**src/rtl/fetch_stage.sv**
```systemverilog
// -----------------------------------------------------------------------------
// fetch_stage
//
// Instruction-fetch stage of the simple RV32 in-order pipeline. Owns the
// program counter, drives the instruction-memory address and computes the PC
// for the next enabled edge: sequential pc+4, or a redirect from the execute
// stage branch unit. The redirect has priority over the pipeline stall so a
// taken branch is never dropped.
//
// Optional feature macro: FETCH_MISALIGN_EN
//   defined   - adds the `misaligned` output and forces redirect targets to
//               word alignment ({branch_addr[31:2], 2'b00}).
//   undefined - no `misaligned` port; branch_addr is loaded verbatim.
//
// Parameters:
//   RESET_PC      PC value loaded while rst is high.
//
// Ports:
//   clk           in   1   rising-edge clock
//   rst           in   1   asynchronous, active-high reset
//   stall         in   1   pipeline stall; holds pc when no redirect
//   branch_taken  in   1   redirect request for the current cycle
//   branch_addr   in   32  redirect target
//   pc            out  32  registered PC of the instruction being fetched
//   inst_addr     out  32  instruction memory address (copy of pc)
//   next_pc       out  32  value pc takes at the next enabled edge
//   misaligned    out  1   (FETCH_MISALIGN_EN only) redirect target not
//                          word-aligned
// -----------------------------------------------------------------------------
module fetch_stage #(
    parameter logic [31:0] RESET_PC = 32'h0000_0000
) (
    input  logic        clk,
    input  logic        rst,
    input  logic        stall,
    input  logic        branch_taken,
    input  logic [31:0] branch_addr,
    output logic [31:0] pc,
    output logic [31:0] inst_addr,
`ifdef FETCH_MISALIGN_EN
    output logic        misaligned,
`endif
    output logic [31:0] next_pc
);

    logic [31:0] pc_p0;
    logic [31:0] target;
    logic [31:0] seq_pc;
    logic        pc_en;

    // Redirect target formation; alignment only applies with the macro.
    function automatic logic [31:0] redirect_target(input logic [31:0] addr);
`ifdef FETCH_MISALIGN_EN
        return {addr[31:2], 2'b00};
`else
        return addr;
`endif
    endfunction

    assign target = redirect_target(branch_addr);
    // Modulo-2^32 increment: 32'hFFFF_FFFC wraps to 0 by truncation.
    assign seq_pc = pc_p0 + 32'd4;

    always_comb begin
        next_pc = seq_pc;
        if (branch_taken) begin
            next_pc = target;
        end
    end

    // Branch overrides stall, so the register is enabled whenever a redirect
    // is requested even if the rest of the pipeline is frozen.
    assign pc_en = branch_taken | ~stall;

`ifdef FETCH_MISALIGN_EN
    assign misaligned = branch_taken & (branch_addr[1:0] != 2'b00);
`endif

    // ---- PC register (fetch stage boundary) ----
    always_ff @(posedge clk or posedge rst) begin
        if (rst) begin
            pc_p0 <= RESET_PC;
        end else if (pc_en) begin
            pc_p0 <= next_pc;
        end
    end

    assign pc        = pc_p0;
    assign inst_addr = pc_p0;

endmodule

```
**config.mk**
```make
export PLATFORM = asap7
export DESIGN_NAME = fetch_stage
export DESIGN_NICKNAME = d
export VERILOG_FILES = /design/src/rtl/fetch_stage.sv
export SDC_FILE = /design/constraint.sdc
export NUM_CORES = 1
export LEC_CHECK = 0
export ABC_AREA = 1
export BUFFER_PORTS_ARGS = -buffer_cell BUFx2_ASAP7_75t_R
export CAP_MARGIN = 10
export CORE_MARGIN = 1
export CORE_UTILIZATION = 56
export CORNER = BC
export DETAILED_ROUTE_END_ITERATION = 16
export PLACE_DENSITY = 0.89
export SKIP_LAST_GASP = 1
export SLEW_MARGIN = 30
export SYNTH_ARGS = -nofsm -noshare
export SYNTH_HDL_FRONTEND = slang
export SYNTH_SLANG_ARGS = --single-unit
```
**constraint.sdc**
```tcl
# times in ps, capacitances in fF
create_clock -name clk -period 485 [get_ports clk]
set_input_delay 48.5 -clock clk [delete_from_list [all_inputs] [get_ports clk]]
set_output_delay 48.5 -clock clk [all_outputs]
set_load 2 [all_outputs]
```
After elaboration in Yosys (flattened, before gate mapping)
Cells that the tools add are included.

operators by class
  add/subtract/negate cells = 1
  multiplexer cells = 1
  bitwise logic cells = 2

operators with widths
  cell                   count
  $add 32x3->32 const B  1
  $mux 32                1
  $not 1->1              1
  $or 1x1->1             1

storage, ports and cells
  bits in registers = 32
  input port bits = 36
  output and inout bits = 96
  word-level logic and storage cells = 5

Longest topological paths before layout
  depth in word-level cells = 2
  depth in mapped cells = 10
  gate-level depth less buffers = 9

Worst setup path after synthesis
No wires, ideal clock.

  path kind = flip-flop to output port
  from = register pc_p0[2] (netlist: inst_addr[2])
  to = output next_pc[21]
  data arrival time = 180.9 ps
  data required time = 436.5 ps
  slack = 255.6 ps
  cell stages (with the launch flop) = 9
  path buffers = 0
  cells stage by stage = DFFASRHQNx1 NOR2x2 NAND2x1 NOR2x2 NAND2x2 NOR2x1 XOR2x2 AOI21x1 INVx1

between the ends
  word-level cells in the longest chain between the ends = 2

RTL lines
  item                      line  text
  start: declaration        46    logic [31:0] pc_p0;
  start signal: assignment  84    pc_p0 <= next_pc;
  $add 32x3->32             62    assign seq_pc = pc_p0 + 32'd4;
  $mux 32                   66    if (branch_taken) begin
  end: declaration          43    output logic [31:0] next_pc

Every way passes these cells.

Worst setup path in the final report
  from = input branch_taken
  to = output next_pc[31]

between the ends
  word-level cells in the longest chain between the ends = 1

RTL lines
  item                line  text
  start: declaration  36    input logic branch_taken,
  $mux 32             66

Every way passes these cells.

==> results.py <==
metrics = {
    "run_status": {
        "run_status": "finished clean",
    },
    "drt": {
        "wire_per_inst_um": 1.71,
        "drt_first_pass_iters": 3,
        "vias": 3841,
        "via_per_inst": 6.26,
        "drc": 0,
        "drtIter0Drc": 48,
        "ant_nets": 0,
        "routed_wl_um": 1050,
    },
    "grt": {
        "first_global_vias": 3638,
        "grt_max_degree": 36,
        "grt-ovfl-total": 0,
        "grt_use_total": 0.105,
        "grt_pass1_wl_um": 1670,
    },
    "die": {
        "ios": 132,
        "die_area_um2": 121,
        "rows": 33,
        "die_h_um": 11.0,
        "die_x_um": 11.0,
        "core_area_um2": 79.9,
        "initial_core_util": 0.569,
    },
    "clocking": {
        "cts_setup_buffers": 0,
        "cts_hold_buffers": 0,
        "clockRootBuffer": "BUFx2",
        "cts_tree": "built",
        "path_clk_slew_ps": 21,
        "numClockSinks": 32,
        "cts_resized": 0,
        "cts_made_buffers": 5,
        "htree_levels": 2,
        "cts_max_path_buffers": 2,
        "clock_latency_ps": 37,
    },
    "critical_path": {
        "crit_arrival_ps": 265,
        "worstPathRequired_ps": 437,
        "crit_type": "in2out",
        "cp-end-kind": "primary output",
        "cp_max_fo": 35,
        "startpoint_type": "primary input",
    },
    "layout": {
        "fillerInstances": 485,
        "drive_above_1_share": 0.352,
        "seqCellArea_um2": 12.1,
        "area.growth.synth_to_final_pct": 22.3,
        "largest_reg_flops": 32,
        "n_antenna_cell": 0,
        "num-nets-final": 586,
        "multi_input_area_um2": 26.0,
    },
    "yosys": {
        "synth_area_um2": 45.5,
        "syn_inst": 426,
        "synth.top_cell.area_share": 0.267,
        "ys_types": 27,
        "synthFlopType": "DFFASRHQNx1",
        "synth_warnings": 1,
        "ys_seq_elements": 32,
        "synthTopCellsByArea": "DFFASRHQNx1 27%, NOR2x1 10%, AOI21x1 9.5%",
        "yosys.area.top_type": "DFFASRHQNx1",
        "avgSynthCellArea_um2": 0.107,
        "seq_area_frac_synth": 0.267,
        "synthArstFlopShare": 1.00,
    },
    "sta": {
        "worstMarginPinSlew_ps": 100,
        "drv_slew": 0,
        "fin_crit_sh": 0.647,
        "skew_ps": 3.33,
        "rsz0062_at_grt": "no",
        "setup_tns_ps": 0,
        "slew_headroom": 0.687,
        "timing.fmax_mhz": 3190,
        "hold_violations": 0,
        "fin_crit_ps": 314,
        "setup_viol": 0,
    },
    "power_and_ir_drop": {
        "leakagePower_uw": 0.0285,
        "pwr_density_cell_nw_per_um2": 6020,
        "total_power_uw": 335,
        "p_sw_frac": 0.444,
        "ir_drop_mv": 1.59,
        "p_switching_uw": 149,
        "intPower_uw": 186,
        "sequentialPowerShare": 0.352,
        "p_clk_frac": 0.135,
        "combinationalPowerShare": 0.513,
    },
    "placed_design": {
        "routabilityCongestion": 0.572,
        "port_buffers": 131,
        "dpl.hpwl_um": 854,
    },
    "hold_path": {
        "worstHoldPathType": "in2async",
    },
    "flow_run": {
        "drv_cap": 0,
    },
}
[layer usage]
metal | global-route usage | wire length (um)
M6 | 0 | 0
M7 | 0 | 0
M4 | 0.0535 | 167
M2 | 0.208 | 326
M3 | 0.220 | 514
M5 | 0.0275 | 38
[cells by family (layout without fill, tap and decap cells)]
family                    count (synthesis)  in the layout  synth area share
and+or+nand+nor                         173            173             0.350
buffers and inverters                   131            222             0.161
AOI/OAI and AO/OA                        83             83             0.199
DFF                                      32             32             0.267
xor gates and xnor gates                  6              6            0.0215
other                                     1             32          0.000962
[power groups by stage]
stage               registers [uW]  clock network, uW  logic, uW
floorplan                      117                  0        131
global placement               120                  0        169
detailed placement             120                  0        171
CTS                            118               45.5        172
global route                   119               48.2        180
finish                         118               45.4        172
[layout make-up]
cell class | instances | area share
tap | 66 | 0.0346
timing repair buffer | 135 | 0.182
inverter | 82 | 0.0666
sequential | 32 | 0.218
tie | 32 | 0.0252
clock buffer | 5 | 0.00655
multi-input combinational | 262 | 0.467
[synthesized netlist by cell type (2+ instances only)]
| cell type | number |
|---|---|
| INVx1 | 77 |
| NOR2x1 | 54 |
| BUFx2 | 47 |
| NAND2x1 | 47 |
| AOI21x1 | 37 |
| AND3x1 | 36 |
| DFFASRHQNx1 | 32 |
| AO21x1 | 21 |
| AND2x2 | 20 |
| OAI21x1 | 12 |
| OA21x2 | 7 |
| NOR2x2 | 6 |
| XOR2x2 | 5 |
| NAND2x2 | 4 |
| INVx2 | 3 |
| OR2x2 | 3 |
| AO22x1 | 2 |
| AOI22x1 | 2 |
| INVx3 | 2 |
| NAND3x1 | 2 |
[through the flow]
step	util	hold slack [ps]	area [um2]	setup slack [ps]	cells
finish	0.697	16.0	55.6	171	614
floorplan	-	50.8	46.8	256	457
global route	0.697	14.7	55.6	164	614
global placement	0.688	55.2	54.9	178	607
CTS	0.692	22.1	55.3	175	612
detailed placement	0.688	56.2	54.9	174	607
[worst max-delay path: stages]
cell	delay, ps
BUFx2	44
INVx2	60
BUFx6f	38
OR2x2	27
NAND2x1	12
INVx1	7
BUFx2	15
[layout by cell type (no fill, tap or decap), types with 4 or more instances in the layout]
cell	count
INVx2	4
INVx1	76
AOI21x1	37
BUFx2	136
TIEHIx1	32
AND3x1	36
DFFASRHQNx1	32
NOR2x1	54
OAI21x1	12
NAND2x1	47
NOR2x2	6
NAND2x2	4
OA21x2	7
XOR2x2	5
AO21x1	21
AND2x2	20
[final timing paths]
| check | start | to | slack, ps | cells after the start |
|---|---|---|---|---|
| max in group asynchronous | rst | inst_addr[0] | 424 | 3 |
| min in group clk | branch_addr[0] | inst_addr[0] | 23 | 2 |
| setup reg to reg | inst_addr[2] | inst_addr[21] | 273 | 8 |
| hold / removal | rst | inst_addr[7] | 16 | 2 |
| hold reg to reg | inst_addr[0] | inst_addr[0] | 56 | 2 |
| setup / recovery | branch_taken | next_pc[31] | 171 | 7 |
Note: power is estimated with default switching activity, not from simulation.
